### config.mk
export PLATFORM = ihp-sg13g2
export DESIGN_NAME = tap_tms_driver
export DESIGN_NICKNAME = d
export VERILOG_FILES = /design/src/rtl/tap_tms_driver.sv
export SDC_FILE = /design/constraint.sdc
export NUM_CORES = 1
export LEC_CHECK = 0
export BUFFER_PORTS_ARGS = -buffer_cell sg13g2_buf_1
export CAP_MARGIN = 5
export CELL_PAD_IN_SITES_DETAIL_PLACEMENT = 0
export CELL_PAD_IN_SITES_GLOBAL_PLACEMENT = 1
export CORE_MARGIN = 20
export CORE_UTILIZATION = 51
export CTS_BUF_LIST = sg13g2_buf_8
export CTS_CLUSTER_SIZE = 4
export DETAILED_ROUTE_END_ITERATION = 16
export GPL_TIMING_DRIVEN = 0
export PLACE_DENSITY_LB_ADDON = 0.1
export SLEW_MARGIN = 10
export SYNTH_ARGS = -nofsm -noshare
export SYNTH_HDL_FRONTEND = slang
export SYNTH_SLANG_ARGS = --single-unit
### constraint.sdc
create_clock -name GCLK_Pad -period 2.9 [get_ports GCLK_Pad]
set_clock_uncertainty 0.15 [all_clocks]
set_input_delay 0.58 -clock GCLK_Pad [delete_from_list [all_inputs] [get_ports GCLK_Pad]]
set_output_delay 0.58 -clock GCLK_Pad [all_outputs]
set_load 0.01 [all_outputs]
### src/rtl/tap_tms_driver.sv
// JTAG TAP initiator: mirrors the target TAP FSM and drives a registered TMS
// along a fixed path to a stable state, dwells there, then pulses done.
// Ports: GCLK_Pad/RSTN_Pad clock and async active-low reset; cmd_valid,
//   cmd_ready, cmd_target, cmd_hold command handshake; TMS_Pad to the TAP;
//   state_model mirrored state; busy, done, cmd_err status.
// Optional: define TAP_TRST_EN to add TRST_Pad, which resets the TAP for TLR targets.
module tap_tms_driver #(
  parameter int HOLD_W = 8
) (
  input  logic              GCLK_Pad,
  input  logic              RSTN_Pad,
  input  logic              cmd_valid,
  output logic              cmd_ready,
  input  logic [3:0]        cmd_target,
  input  logic [HOLD_W-1:0] cmd_hold,
  output logic              TMS_Pad,
  output logic [3:0]        state_model,
  output logic              busy,
  output logic              done,
  output logic              cmd_err
`ifdef TAP_TRST_EN
  ,
  output logic              TRST_Pad
`endif
);

  localparam logic [3:0] TLR   = 4'hF;
  localparam logic [3:0] RTI   = 4'hC;
  localparam logic [3:0] SELDR = 4'h7;
  localparam logic [3:0] CAPDR = 4'h6;
  localparam logic [3:0] SHDR  = 4'h2;
  localparam logic [3:0] EX1DR = 4'h1;
  localparam logic [3:0] PAUDR = 4'h3;
  localparam logic [3:0] EX2DR = 4'h0;
  localparam logic [3:0] UPDDR = 4'h5;
  localparam logic [3:0] SELIR = 4'h4;
  localparam logic [3:0] CAPIR = 4'hE;
  localparam logic [3:0] SHIR  = 4'hA;
  localparam logic [3:0] EX1IR = 4'h9;
  localparam logic [3:0] PAUIR = 4'hB;
  localparam logic [3:0] EX2IR = 4'h8;
  localparam logic [3:0] UPDIR = 4'hD;

  localparam logic [1:0] S_IDLE  = 2'd0;
  localparam logic [1:0] S_WALK  = 2'd1;
  localparam logic [1:0] S_DWELL = 2'd2;

  function automatic logic [3:0] tap_next(
    input logic [3:0] s,
    input logic       t
  );
    logic [3:0] n;
    case (s)
      TLR:     n = t ? TLR   : RTI;
      RTI:     n = t ? SELDR : RTI;
      SELDR:   n = t ? SELIR : CAPDR;
      CAPDR:   n = t ? EX1DR : SHDR;
      SHDR:    n = t ? EX1DR : SHDR;
      EX1DR:   n = t ? UPDDR : PAUDR;
      PAUDR:   n = t ? EX2DR : PAUDR;
      EX2DR:   n = t ? UPDDR : SHDR;
      UPDDR:   n = t ? SELDR : RTI;
      SELIR:   n = t ? TLR   : CAPIR;
      CAPIR:   n = t ? EX1IR : SHIR;
      SHIR:    n = t ? EX1IR : SHIR;
      EX1IR:   n = t ? UPDIR : PAUIR;
      PAUIR:   n = t ? EX2IR : PAUIR;
      EX2IR:   n = t ? UPDIR : SHIR;
      UPDIR:   n = t ? SELDR : RTI;
      default: n = TLR;
    endcase
    return n;
  endfunction

  // Column-relative codes: bit 3 picks IR vs DR for capture/exit states.
  function automatic logic route(
    input logic [3:0] s,
    input logic [3:0] g
  );
    logic r;
    logic in_dr;
    in_dr = !g[3] && (g != SELIR);
    r = 1'b1;
    if (g == TLR) begin
      r = 1'b1;
    end else begin
      case (s)
        TLR:          r = 1'b0;
        RTI:          r = 1'b1;
        SELDR:        r = !in_dr;
        SELIR:        r = 1'b0;
        CAPDR, CAPIR: r = (g != {s[3], 3'b010});
        SHDR, SHIR:   r = 1'b1;
        EX1DR, EX1IR: r = (g != {s[3], 3'b011});
        PAUDR, PAUIR: r = 1'b1;
        EX2DR, EX2IR: r = (g != {s[3], 3'b010});
        UPDDR, UPDIR: r = (g != RTI);
        default:      r = 1'b1;
      endcase
    end
    return r;
  endfunction

  logic [1:0]        fsm, fsm_n;
  logic [3:0]        target, tgt_n;
  logic [HOLD_W-1:0] hold, hold_s;
  logic [HOLD_W-1:0] cnt, cnt_n;
  logic [3:0]        model_n;
  logic              tms_n;
  logic              done_n;
  logic              legal;
  logic              accept;
  logic              reject;
  logic              trst_go;

  assign cmd_ready = (fsm == S_IDLE);
  assign busy      = (fsm != S_IDLE);

  always_comb begin
    model_n = tap_next(state_model, TMS_Pad);
`ifdef TAP_TRST_EN
    if (TRST_Pad) model_n = TLR;
`endif
    legal = (cmd_target == TLR) || (cmd_target == RTI) ||
            (cmd_target == SHDR) || (cmd_target == PAUDR) ||
            (cmd_target == SHIR) || (cmd_target == PAUIR);
    accept = cmd_valid && cmd_ready && legal;
    reject = cmd_valid && cmd_ready && !legal;
    tgt_n  = accept ? cmd_target : target;
    hold_s = accept ? cmd_hold : hold;
`ifdef TAP_TRST_EN
    trst_go = accept && (cmd_target == TLR) && (model_n != TLR);
`else
    trst_go = 1'b0;
`endif
    fsm_n  = fsm;
    cnt_n  = cnt;
    done_n = 1'b0;
    case (fsm)
      S_IDLE, S_WALK: begin
        if (fsm == S_WALK || accept) begin
          if (trst_go) begin
            fsm_n = S_WALK;
          end else if (model_n == tgt_n) begin
            if (hold_s != '0) begin
              fsm_n = S_DWELL;
              cnt_n = hold_s;
            end else begin
              fsm_n  = S_IDLE;
              done_n = 1'b1;
            end
          end else begin
            fsm_n = S_WALK;
          end
        end
      end
      S_DWELL: begin
        if (cnt <= HOLD_W'(1)) begin
          fsm_n  = S_IDLE;
          done_n = 1'b1;
          cnt_n  = '0;
        end else begin
          cnt_n = cnt - 1'b1;
        end
      end
      default: fsm_n = S_IDLE;
    endcase
    // Parked states hold via their self-loop bit; only a walk follows the route.
    tms_n = (fsm_n == S_WALK) ? route(model_n, tgt_n) : (model_n == TLR);
  end

  always_ff @(posedge GCLK_Pad or negedge RSTN_Pad) begin
    if (!RSTN_Pad) begin
      fsm         <= S_IDLE;
      target      <= TLR;
      hold        <= '0;
      cnt         <= '0;
      state_model <= TLR;
      TMS_Pad     <= 1'b1;
      done        <= 1'b0;
      cmd_err     <= 1'b0;
    end else begin
      fsm         <= fsm_n;
      cnt         <= cnt_n;
      state_model <= model_n;
      TMS_Pad     <= tms_n;
      done        <= done_n;
      cmd_err     <= reject;
      if (accept) begin
        target <= cmd_target;
        hold   <= cmd_hold;
      end
    end
  end

`ifdef TAP_TRST_EN
  always_ff @(posedge GCLK_Pad or negedge RSTN_Pad) begin
    if (!RSTN_Pad) TRST_Pad <= 1'b0;
    else           TRST_Pad <= trst_go;
  end
`endif

endmodule

# Yosys cells after proc, flatten, opt, wreduce, memory -nomap -nowiden
# Cells that the tools add are included.
# totals
regBits,29
latch_bits,0
mem_bits_rw,0
mem_bits_ro,0
input_bits,15
out_inout_bits,9
word_cells,120
memories,0
# op_classes
addsub,1
n_mul,0
div,0
order_cmp,1
n_eq_ne,48
n_shift,0
mux,33
n_bitwise,0
reduce_logical,29
# ops
cell,count
$eq 4x4->1 const B,21
$pmux 4 s12,1
$mux 8,5
$eq 4x3->1 const B,8
$eq 4x2->1 const B,6
$mux 2,10
$pmux 8 s2,1
$mux 3,4
$reduce_or 2->1,6
$eq 4x1->1 const B,2
$le 8x1->1 const B,1
$logic_not 4->1,2
$mux 4,2
$ne 4x4->1,2
$reduce_bool 8->1,1
$sub 8x1->8 const B,1
$mux 1,7
$logic_or 1x1->1,6
$ne 2x2->1 const B,3
$pmux 1 s6,1
$reduce_or 5->1,1
$eq 2x1->1 const B,2
$eq 4x4->1,1
$logic_and 1x1->1,4
11 further kinds,14

# Logic depth before layout (Yosys ltp)
# Gate-level depths: netlist (run 1).
# logic_depth
word_depth,15
mapped_depth,11

# Least setup slack after synthesis (run 1)
# OpenSTA, ideal clock, no wires.
# synth_timing
path_kind,in2reg
from,input port cmd_target[1]
to,register cnt[0]
setup_ns,0.119
arrival_time_ns,1.832
path_slack_ns,0.799
stages,8
cell_sequence,nor2b_1 > and3_1 > nor2_1 > a21oi_1 > xor2_1 > nor4_2 > mux2_1 > a21o_1
# synth_between
elab_chain_len,12
elab_cells_between_ends,25
# synth_rtl
item,line,rtl
from (decl),14,"input logic [3:0] cmd_target,"
$eq 4x4->1,124,legal = (cmd_target == TLR) || (cmd_target == RTI) ||
$logic_or 1x1->1 (2 in series),124,
$logic_or 1x1->1 (2 in series),125,(cmd_target == SHDR) || (cmd_target == PAUDR) ||
$logic_or 1x1->1,126,(cmd_target == SHIR) || (cmd_target == PAUIR);
$logic_and 1x1->1,127,accept = cmd_valid && cmd_ready && legal;
$mux 8,--,
$mux 8,145,if (hold_s != '0) begin
$mux 8,144,end else if (model_n == tgt_n) begin
$mux 8,141,if (fsm == S_WALK || accept) begin
$pmux 8 s2,139,case (fsm)
to (signal assigned),184,cnt <= cnt_n;
to (decl),107,"logic [HOLD_W-1:0] cnt, cnt_n;"
# Parallel ways exist; a longest one is shown, timed or not. The select of a mux whose other input is x is not followed.
# A chain may end at the register's enable or synchronous reset.

# Worst setup path after layout (run 1)
# layout_timing
from,input port cmd_target[1]
to,register cnt[7]
# The elaborated chain is that of the path after synthesis.

==> results of run 1 <==
## worst reg2reg max path: cells and delay by family (launching register included)
family / cells / stage delay (ns)
buf+inv: 5 / 0.70
mux: 1 / 0.18
flops: 1 / 0.18
simple gates: 6 / 0.82
compound gates: 1 / 0.05
## cell type report
cell class | instances | area [µm²]
fill | 281 | 1985
sequential | 29 | 1421
timing repair buffer | 34 | 246.8
inverter | 13 | 76.20
multi-input combinational | 146 | 1513
clock buffer | 9 | 212.3
buffer | 7 | 79.83
clock inverter | 3 | 16.33
## stage by stage
stage	util	power (mW)	instances	area, µm²	hold slack [ns]
floorplan	-	1.274	195	3090	0.1296
global placement	0.5868	1.412	218	3257	0.1442
detailed placement	0.6012	1.438	229	3337	0.1554
CTS	0.6424	1.790	241	3565	0.1575
global route	0.6424	1.899	241	3565	0.1835
finish	0.6424	1.782	241	3565	0.1561
## final timing paths
kind                                          from            endpoint  cells past startpoint
worst max-delay path                 cmd_target[1]  cnt[7]$_DFFE_PN0P_                     13
worst min-delay path            cnt[4]$_DFFE_PN0P_  cnt[4]$_DFFE_PN0P_                      2
worst max register to register    fsm[0]$_DFF_PN0_  cnt[7]$_DFFE_PN0P_                     13
worst min register to register  cnt[4]$_DFFE_PN0P_  cnt[4]$_DFFE_PN0P_                      2
max in group asynchronous                 RSTN_Pad   hold[3]$_DFF_PN0_                      4
min in group asynchronous                 RSTN_Pad  cnt[2]$_DFFE_PN0P_                      2
## cell usage after synthesis
master and count:
and4_1 1, xor2_1 3, nor4_2 1, buf_8 1, buf_4 1, a21o_1 3, nand2b_1 7, buf_1 2
and3_1 2, a221oi_1 2, nand3_1 1, or3_1 1, nor4_1 7, nand2_1 10, inv_1 12, nand2_2 2
a21oi_1 6, inv_4 1, buf_2 3, o21ai_1 29, mux2_1 12, and2_1 4, a22oi_1 6, dfrbpq_1 29
nor3_1 11, nor2b_1 3, or2_1 3, or2_2 1, nor2_1 21, xnor2_1 5, nand4_1 4, or4_1 1
## layer usage
layer	GRT usage	vias up	wire length (µm)
Metal1	-	801	-
Metal2	0.1437	682	2803
Metal3	0.09551	22	2554
Metal4	0	0	76
Metal5	0	-	0
## power groups by stage
stage	Sequential (mW)	Combinational, mW	Clock (mW)
after floorplan	0.823	0.451	0
after global placement	0.836	0.576	0
after detailed placement	0.839	0.599	0
after CTS	0.834	0.607	0.348
after global routing	0.847	0.683	0.368
final	0.835	0.606	0.342
## registers in the layout, indices dropped and copies added, names as in the netlist
name and flops:
cmd_err 1, cnt 8, hold 8, target 4, TMS_Pad 1, done 1
state_model 4, fsm 2
## cell families after synthesis
logic type	Yosys count	share of synthesized area
multiplexers	12	0.07047
buffers and inverters	20	0.05050
XOR/XNOR	8	0.03758
flip-flops	29	0.4598
AO/OA/AOI/OAI	46	0.1456
AND/OR/NAND/NOR	80	0.2361
==> flow_summary.toml, run 1 <==
[finish]
syn_to_final_growth_pct = 15.38
final_cell_mix = "buf_1, dfrbpq_1, o21ai_1, nor2_1, inv_1"
layout_commonest_cell = "buf_1"
nets = 255
layout-drive-gt1-share = 0.07884
diodes = 0

[detailed_routing]
vias_per_cell = 6.245
avgRoutedWirePerCell_um = 22.55
routed_wl_um = 5434
vias = 1505
ant_nets = 0
drc = 0
drtIter0Drc = 41
first_pass_iters = 4

[synth]
netlist_area_um2 = 3090
ys_ff_latch = 29
syn_avg_cell_area_um2 = 15.85
ys_types = 32
synth_cells = 195
syn_nets = 210
synth_top_area_frac = 0.4598
yosys_warnings = 1
synth_area_leaders = "dfrbpq_1, o21ai_1, mux2_1"
ys_seq_area_frac = 0.4598
yosysTopAreaCell = "dfrbpq_1"

[clock_tree]
cts.root.buffer_cell = "buf_8"
cts_hold_buf = 0
cts_sinks = 29
cts-resized-gates = 0
clock_latency_ns = 0.16
path_clk_slew_ns = 0.02
clockBufferDepth = 2
h-tree-depth = 3
cts_tree = "done"
post-cts-setup-buffer-count = 0
cts_buffers = 9

[power]
powerDensity_nw_per_um2 = 499.9
combPwrFrac = 0.340
switching_share = 0.2935
total_leakage_power_nw = 144.5
clock_power_share = 0.192
intPower_mw = 1.259
max-vdd-ir-drop_uv = 3518
seqPwrFrac = 0.468
p_sw_mw = 0.5232

[global_routing]
antenna_found_initial = 0
grt_max_degree = 9
grt_overflow = 0
grt.total_usage = 0.05832
grt_pass1_vias = 1563
grt_pass1_wl_um = 9158

[critical_path]
rrSetupSlack_ns = 0.69
cpMostUsedCell = "buf_1"
critPathBufInv = 5
critPathMaxStageDelay_ns = 0.31
crit_path_start_kind = "input port"
cp_max_fo = 8
crit_family = "simple AND/OR/NAND/NOR gates"
slowest_stage = "nor4_2"
worstPathRequired_ns = 2.78
crit_arrival_ns = 2.41
cp_cell_sequence = "buf_1 -> nor2b_1 -> nor2_1 -> nor3_1 -> buf_2 -> buf_1 -> mux2_1 -> nand2b_1 -> nor4_2 -> buf_8 -> buf_1 -> nand2_1 -> o21ai_1"
crit_type = "in -> reg"
endpoint_kind = "flop"

[sta]
drv_slew = 0
worst_slack_ns = 0.3659
max_freq_mhz = 394.6
min_period_ns = 2.534
fin_setup_tns_ns = 0
setup_viol = 0
finalCritPeriodShare = 0.8738
drv_fanout = 0
relSlewSlack = 0.8468
finalHoldViolCount = 0
rsz0062_at_grt = "no"
tightest_slew_ns = 0.3841

[floorplan]
die_x_um = 117.8
start_util = 0.5567
die-area_um2 = 13890
floorplan.rows = 19
taps = 0
die_h_um = 117.8
ios = 24
core_area_um2 = 5550

[place]
io_buffers = 23
pre_cts_slack_ns = 0.2268
place_congestion = 0.5085
dp_hpwl_um = 4336

[status]
outcome = "finished clean"

[job]
maxCapViolCount = 0

[hold_path]
hp-class = "reg -> reg"
Note: power is estimated with default switching activity, not from simulation.
==> inputs of run 2 (changes only) <==
Settings changed: CORE_UTILIZATION 51 to 25.
==> run 2 against run 1 <==
  * Largest power group unchanged
  * Sequential share of layout area unchanged
  * Critical path type unchanged
  * Global-route usage is 1.8 points lower
  * Via count increased by 0.60%
  * Design area unchanged
  * Non-clock buffer count stayed put
==> flow_summary.toml, run 2 (same netlist as run 1, synthesis figures left out) <==
[status]
outcome = "finished clean"

[critical_path]
slowest_stage = "nor4_2"
crit_path_start_kind = "input port"
worstPathRequired_ns = 2.79
endpoint_kind = "flop"
crit_family = "simple AND/OR/NAND/NOR gates"
critPathMaxStageDelay_ns = 0.43
crit_path_start = "cmd_target[1]"
r2r-start = "fsm[0]$_DFF_PN0_"
cp_max_fo = 8
cp_cell_sequence = "buf_1 -> nor2b_1 -> and3_1 -> nor2_1 -> a21oi_1 -> xor2_1 -> nor4_2 -> buf_8 -> buf_1 -> a21oi_1 -> o21ai_1"
critPathBufInv = 3
crit_arrival_ns = 2.47
crit_type = "in -> reg"

[sta]
drv_fanout = 0
finalCritPeriodShare = 0.8892
rsz0062_at_grt = "no"
whs_ns = 0.1581
max_freq_mhz = 387.8
setup_viol = 0
relSlewSlack = 0.8243
min_period_ns = 2.579
tightest_slew_ns = 0.4405
finalHoldViolCount = 0
drv_slew = 0
fin_setup_tns_ns = 0

[floorplan]
core_area_um2 = 11740
taps = 0
die-area_um2 = 22850
start_util = 0.2633
ios = 24
die_x_um = 151.2
floorplan.rows = 28
die_h_um = 151.2

[clock_tree]
cts_tree = "done"
clock_latency_ns = 0.17
cts_hold_buf = 0
cts_sinks = 29
cts.root.buffer_cell = "buf_8"
cts-resized-gates = 0
path_clk_slew_ns = 0.02
cts_buffers = 9
post-cts-setup-buffer-count = 0
h-tree-depth = 3
clockBufferDepth = 2

[finish]
syn_to_final_growth_pct = 15.38
nets = 255
seqCellArea_um2 = 1421
final_cell_mix = "buf_1, dfrbpq_1, o21ai_1, nor2_1, inv_1"
layout_commonest_cell = "buf_1"
diodes = 0
multiInputGateArea_um2 = 1513
layout-drive-gt1-share = 0.07884
fill_cells = 814
reg_top3 = "cnt: 8 flops, hold: 8 flops"
fin_cells = 241

[power]
switching_share = 0.2985
total_leakage_power_nw = 520.3
combPwrFrac = 0.340
powerDensity_nw_per_um2 = 503.7
max-vdd-ir-drop_uv = 6735
p_sw_mw = 0.5361
seqPwrFrac = 0.467
intPower_mw = 1.259
clock_power_share = 0.194

[detailed_routing]
drtIter0Drc = 66
first_pass_iters = 4
drc = 0
vias = 1514
ant_nets = 0
avgRoutedWirePerCell_um = 26.15
vias_per_cell = 6.282
routed_wl_um = 6301

[hold_path]
hp-class = "reg -> reg"
min_from = "cnt[4]$_DFFE_PN0P_"

[global_routing]
antenna_found_initial = 0
grt_overflow = 0
grt_pass1_wl_um = 10000
grt_max_degree = 9
grt_pass1_vias = 1636
grt.total_usage = 0.04047

[place]
dp_hpwl_um = 4954
io_buffers = 23
place_congestion = 0.4828
dp_cells = 229

[job]
maxCapViolCount = 0
## run 2: cell counts in the layout (fill, tap and decap cells not counted)
Identical to the previous run, type by type.
## run 2: metal layers
layer	GRT usage	routed length (µm)	part of all wire	vias up
Metal1	-	-	-	801
Metal2	0.08854	3116	0.49	701
Metal3	0.07452	3136	0.50	12
Metal4	0	48	0.0076	0
Metal5	0	0	0	-
## run 2: layout make-up
type,instances,area share
Buffer,7,0.02239
Sequential cell,29,0.3985
Timing Repair Buffer,34,0.06921
Clock inverter,3,0.004580
Clock buffer,9,0.05954
Inverter,13,0.02137
Multi-Input combinational cell,146,0.4244
## run 2: worst register-to-register path, stage delays in order (launching register included)
cell and delay (ns):
dfrbpq_1 0.18, or2_2 0.17, inv_4 0.05, nand2_2 0.08, nor3_1 0.11, buf_2 0.12
buf_1 0.21, a21oi_1 0.11, nand2b_1 0.11, nor4_2 0.35, buf_8 0.18, buf_1 0.17
a21oi_1 0.11, o21ai_1 0.05
## run 2: final timing paths
check                           slack (ns)            endpoint  depth (start not counted)
worst min register to register        0.16  cnt[4]$_DFFE_PN0P_                          2
worst max register to register        0.64  cnt[4]$_DFFE_PN0P_                         13
min in group asynchronous             0.59  cnt[7]$_DFFE_PN0P_                          2
worst max-delay path                  0.32  cnt[4]$_DFFE_PN0P_                         11
worst min-delay path                  0.16  cnt[4]$_DFFE_PN0P_                          2
max in group asynchronous             1.44   hold[0]$_DFF_PN0_                          4
## run 2: power by group through the flow
stage | sequential, mW | clock, mW | combinational (mW)
final | 0.838 | 0.348 | 0.610
after global routing | 0.850 | 0.371 | 0.691
after CTS | 0.838 | 0.355 | 0.621
after detailed placement | 0.841 | 0 | 0.616
after global placement | 0.847 | 0 | 0.614
after floorplan | 0.823 | 0 | 0.451
## run 2: through the flow
step	setup slack, ns	power (mW)	utilization	cell area [µm²]
after floorplan	0.7995	1.274	-	3090
after global placement	0.2527	1.460	0.2775	3257
after detailed placement	0.1356	1.457	0.2843	3337
after CTS	0.3046	1.814	0.3038	3565
after global routing	0.1407	1.912	0.3038	3565
final	0.3214	1.796	0.3038	3565
==> inputs of run 3 (changes only) <==
Settings changed: ABC_AREA set to 1, TNS_END_PERCENT set to 30.
==> run 3 against run 2 <==
  * Sequential cell count stayed put
  * Register-to-register slack worse by 0.07 ns
  * Largest power group unchanged
  * Sequential power is 2% higher
  * Count of clock-buffer cells in the layout stayed put
==> flow_summary.toml, run 3 <==
[floorplan]
floorplan.rows = 29
die-area_um2 = 23510
start_util = 0.2597
core_area_um2 = 12370
taps = 0
ios = 24
die_h_um = 153.3
die_x_um = 153.3

[clock_tree]
cts_hold_buf = 0
path_clk_slew_ns = 0.02
h-tree-depth = 3
cts.root.buffer_cell = "buf_8"
clockBufferDepth = 2
clock_latency_ns = 0.17
cts_sinks = 29
cts_tree = "done"
cts_buffers = 9

[global_routing]
grt.total_usage = 0.04083
grt_pass1_wl_um = 10560
grt_overflow = 0
grt_pass1_vias = 1684
antenna_found_initial = 0
grt_max_degree = 9

[place]
pre_cts_slack_ns = -0.1226
place_congestion = 0.4799
dp_hpwl_um = 4997
io_buffers = 23

[critical_path]
endpoint_kind = "flop"
critPathBufInv = 9
crit_family = "buffers and inverters"
cpMostUsedCell = "buf_8"
cp_cell_sequence = "buf_1 -> nand2_1 -> a22oi_1 -> nand3_1 -> buf_4 -> buf_8 -> buf_2 -> buf_8 -> buf_2 -> o21ai_1 -> inv_1 -> nor4_1 -> nand2_1 -> nand2_2 -> nand2_2 -> buf_8 -> buf_1 -> o21ai_1"
cp_max_fo = 8
crit_path_start_kind = "input port"
worstPathRequired_ns = 2.78
rrSetupSlack_ns = 0.57
crit_type = "in -> reg"
slowest_stage = "nor4_1"
critPathMaxStageDelay_ns = 0.18
crit_arrival_ns = 2.52

[synth]
ys_seq_area_frac = 0.4424
synth_cells = 240
syn_avg_cell_area_um2 = 13.38
ys_types = 26
synth_top_area_frac = 0.4424
yosysTopAreaCell = "dfrbpq_1"
synth_flop_cell = "dfrbpq_1"
syn_nets = 255
synth_common_cells = "nand2_1, inv_1, o21ai_1"
synth.most_common_cell = "nand2_1"
yosys_warnings = 1
ys_ff_latch = 29
netlist_area_um2 = 3211
synth_area_leaders = "dfrbpq_1, o21ai_1, nand2_1"

[detailed_routing]
ant_nets = 0
vias = 1621
avgRoutedWirePerCell_um = 22.49
drc = 0
routed_wl_um = 6522
first_pass_iters = 4
vias_per_cell = 5.590
drtIter0Drc = 63

[sta]
tightest_slew_ns = 0.2933
relSlewSlack = 0.8830
drv_slew = 0
min_period_ns = 2.636
finalHoldViolCount = 0
rsz0062_at_grt = "no"
finalCritPeriodShare = 0.9088
setup_viol = 0
max_freq_mhz = 379.4
drv_fanout = 0
worst_slack_ns = 0.2645
fin_setup_tns_ns = 0

[finish]
syn_to_final_growth_pct = 15.82
diodes = 0
layout-drive-gt1-share = 0.08621
layout_commonest_cell = "nand2_1"
final_util = 0.3008
reg_top3 = "cnt: 8 flops, hold: 8 flops"
final_cell_mix = "nand2_1, inv_1, buf_1, o21ai_1, dfrbpq_1"
nets = 304

[status]
outcome = "finished clean"

[power]
total_leakage_power_nw = 547.4
powerDensity_nw_per_um2 = 543.1
max-vdd-ir-drop_uv = 8639

[hold_path]
hp-class = "reg -> reg"

[job]
maxCapViolCount = 0
[run 3: where the power goes]
part | internal, mW | switching (mW)
clock network | 0.230 | 0.123
registers | 0.793 | 0.0611
logic | 0.326 | 0.486
[run 3: timing repair]
action | in CTS | in global routing
setup endpoints to repair | 0 | 6
gates resized for setup | 0 | 2
endpoints found under the hold margin | 0 | 0
setup buffers | 0 | 6
[run 3: worst paths after layout]
path | startpoint | endpoint | cells past startpoint
max | cmd_target[2] | cnt[3]$_DFFE_PN0P_ | 18
min | cnt[7]$_DFFE_PN0P_ | cnt[7]$_DFFE_PN0P_ | 2
max reg2reg | fsm[1]$_DFF_PN0_ | cnt[3]$_DFFE_PN0P_ | 18
min reg2reg | cnt[7]$_DFFE_PN0P_ | cnt[7]$_DFFE_PN0P_ | 2
max in group asynchronous | RSTN_Pad | hold[6]$_DFF_PN0_ | 3
min in group asynchronous | RSTN_Pad | target[3]$_DFF_PN1_ | 2
[run 3: cell families after synthesis]
logic type,synth area share
flops,0.4424
compound gates,0.1232
buf+inv,0.1028
mux,0.005650
xor+xnor,0.02260
simple gates,0.3034
[run 3: cell type report]
cell class              count  area (µm²)
fillers                   875        8646
flip-flops and latches     29        1421
inverters                  39       214.1
plain buffers               6       116.1
clock inverters             3       16.33
clock buffers               9       212.3
multi-input cells         166        1461
repair buffers             38       279.4
[run 3: worst reg2reg max path, stage delays in order, from the launching register on]
cell      delay, ns
dfrbpq_1       0.19
nor2_2         0.09
nand2_2        0.06
inv_1          0.04
nand3_1        0.08
buf_4          0.11
buf_8          0.08
buf_2          0.12
buf_8          0.10
buf_2          0.12
o21ai_1        0.13
inv_1          0.06
nor4_1         0.18
nand2_1        0.12
nand2_2        0.06
nand2_2        0.12
buf_8          0.11
buf_1          0.16
o21ai_1        0.12
[run 3: metrics by stage]
step | hold slack (ns) | cells | instance area, µm² | total power [mW]
final | 0.1745 | 290 | 3720 | 2.020
after floorplan | 0.1427 | 240 | 3211 | 1.453
after global placement | 0.1721 | 263 | 3378 | 1.671
after global routing | 0.1938 | 290 | 3720 | 2.191
after detailed placement | 0.1719 | 272 | 3444 | 1.664
after CTS | 0.1792 | 284 | 3672 | 2.030
[run 3: layer usage]
metal	global-route usage	part of all wire	wire length, µm	vias to the layer above
Metal5	0	0	0	-
Metal4	0	0.017	111	0
Metal1	-	-	-	888
Metal3	0.07111	0.50	3257	16
Metal2	0.09476	0.48	3153	717
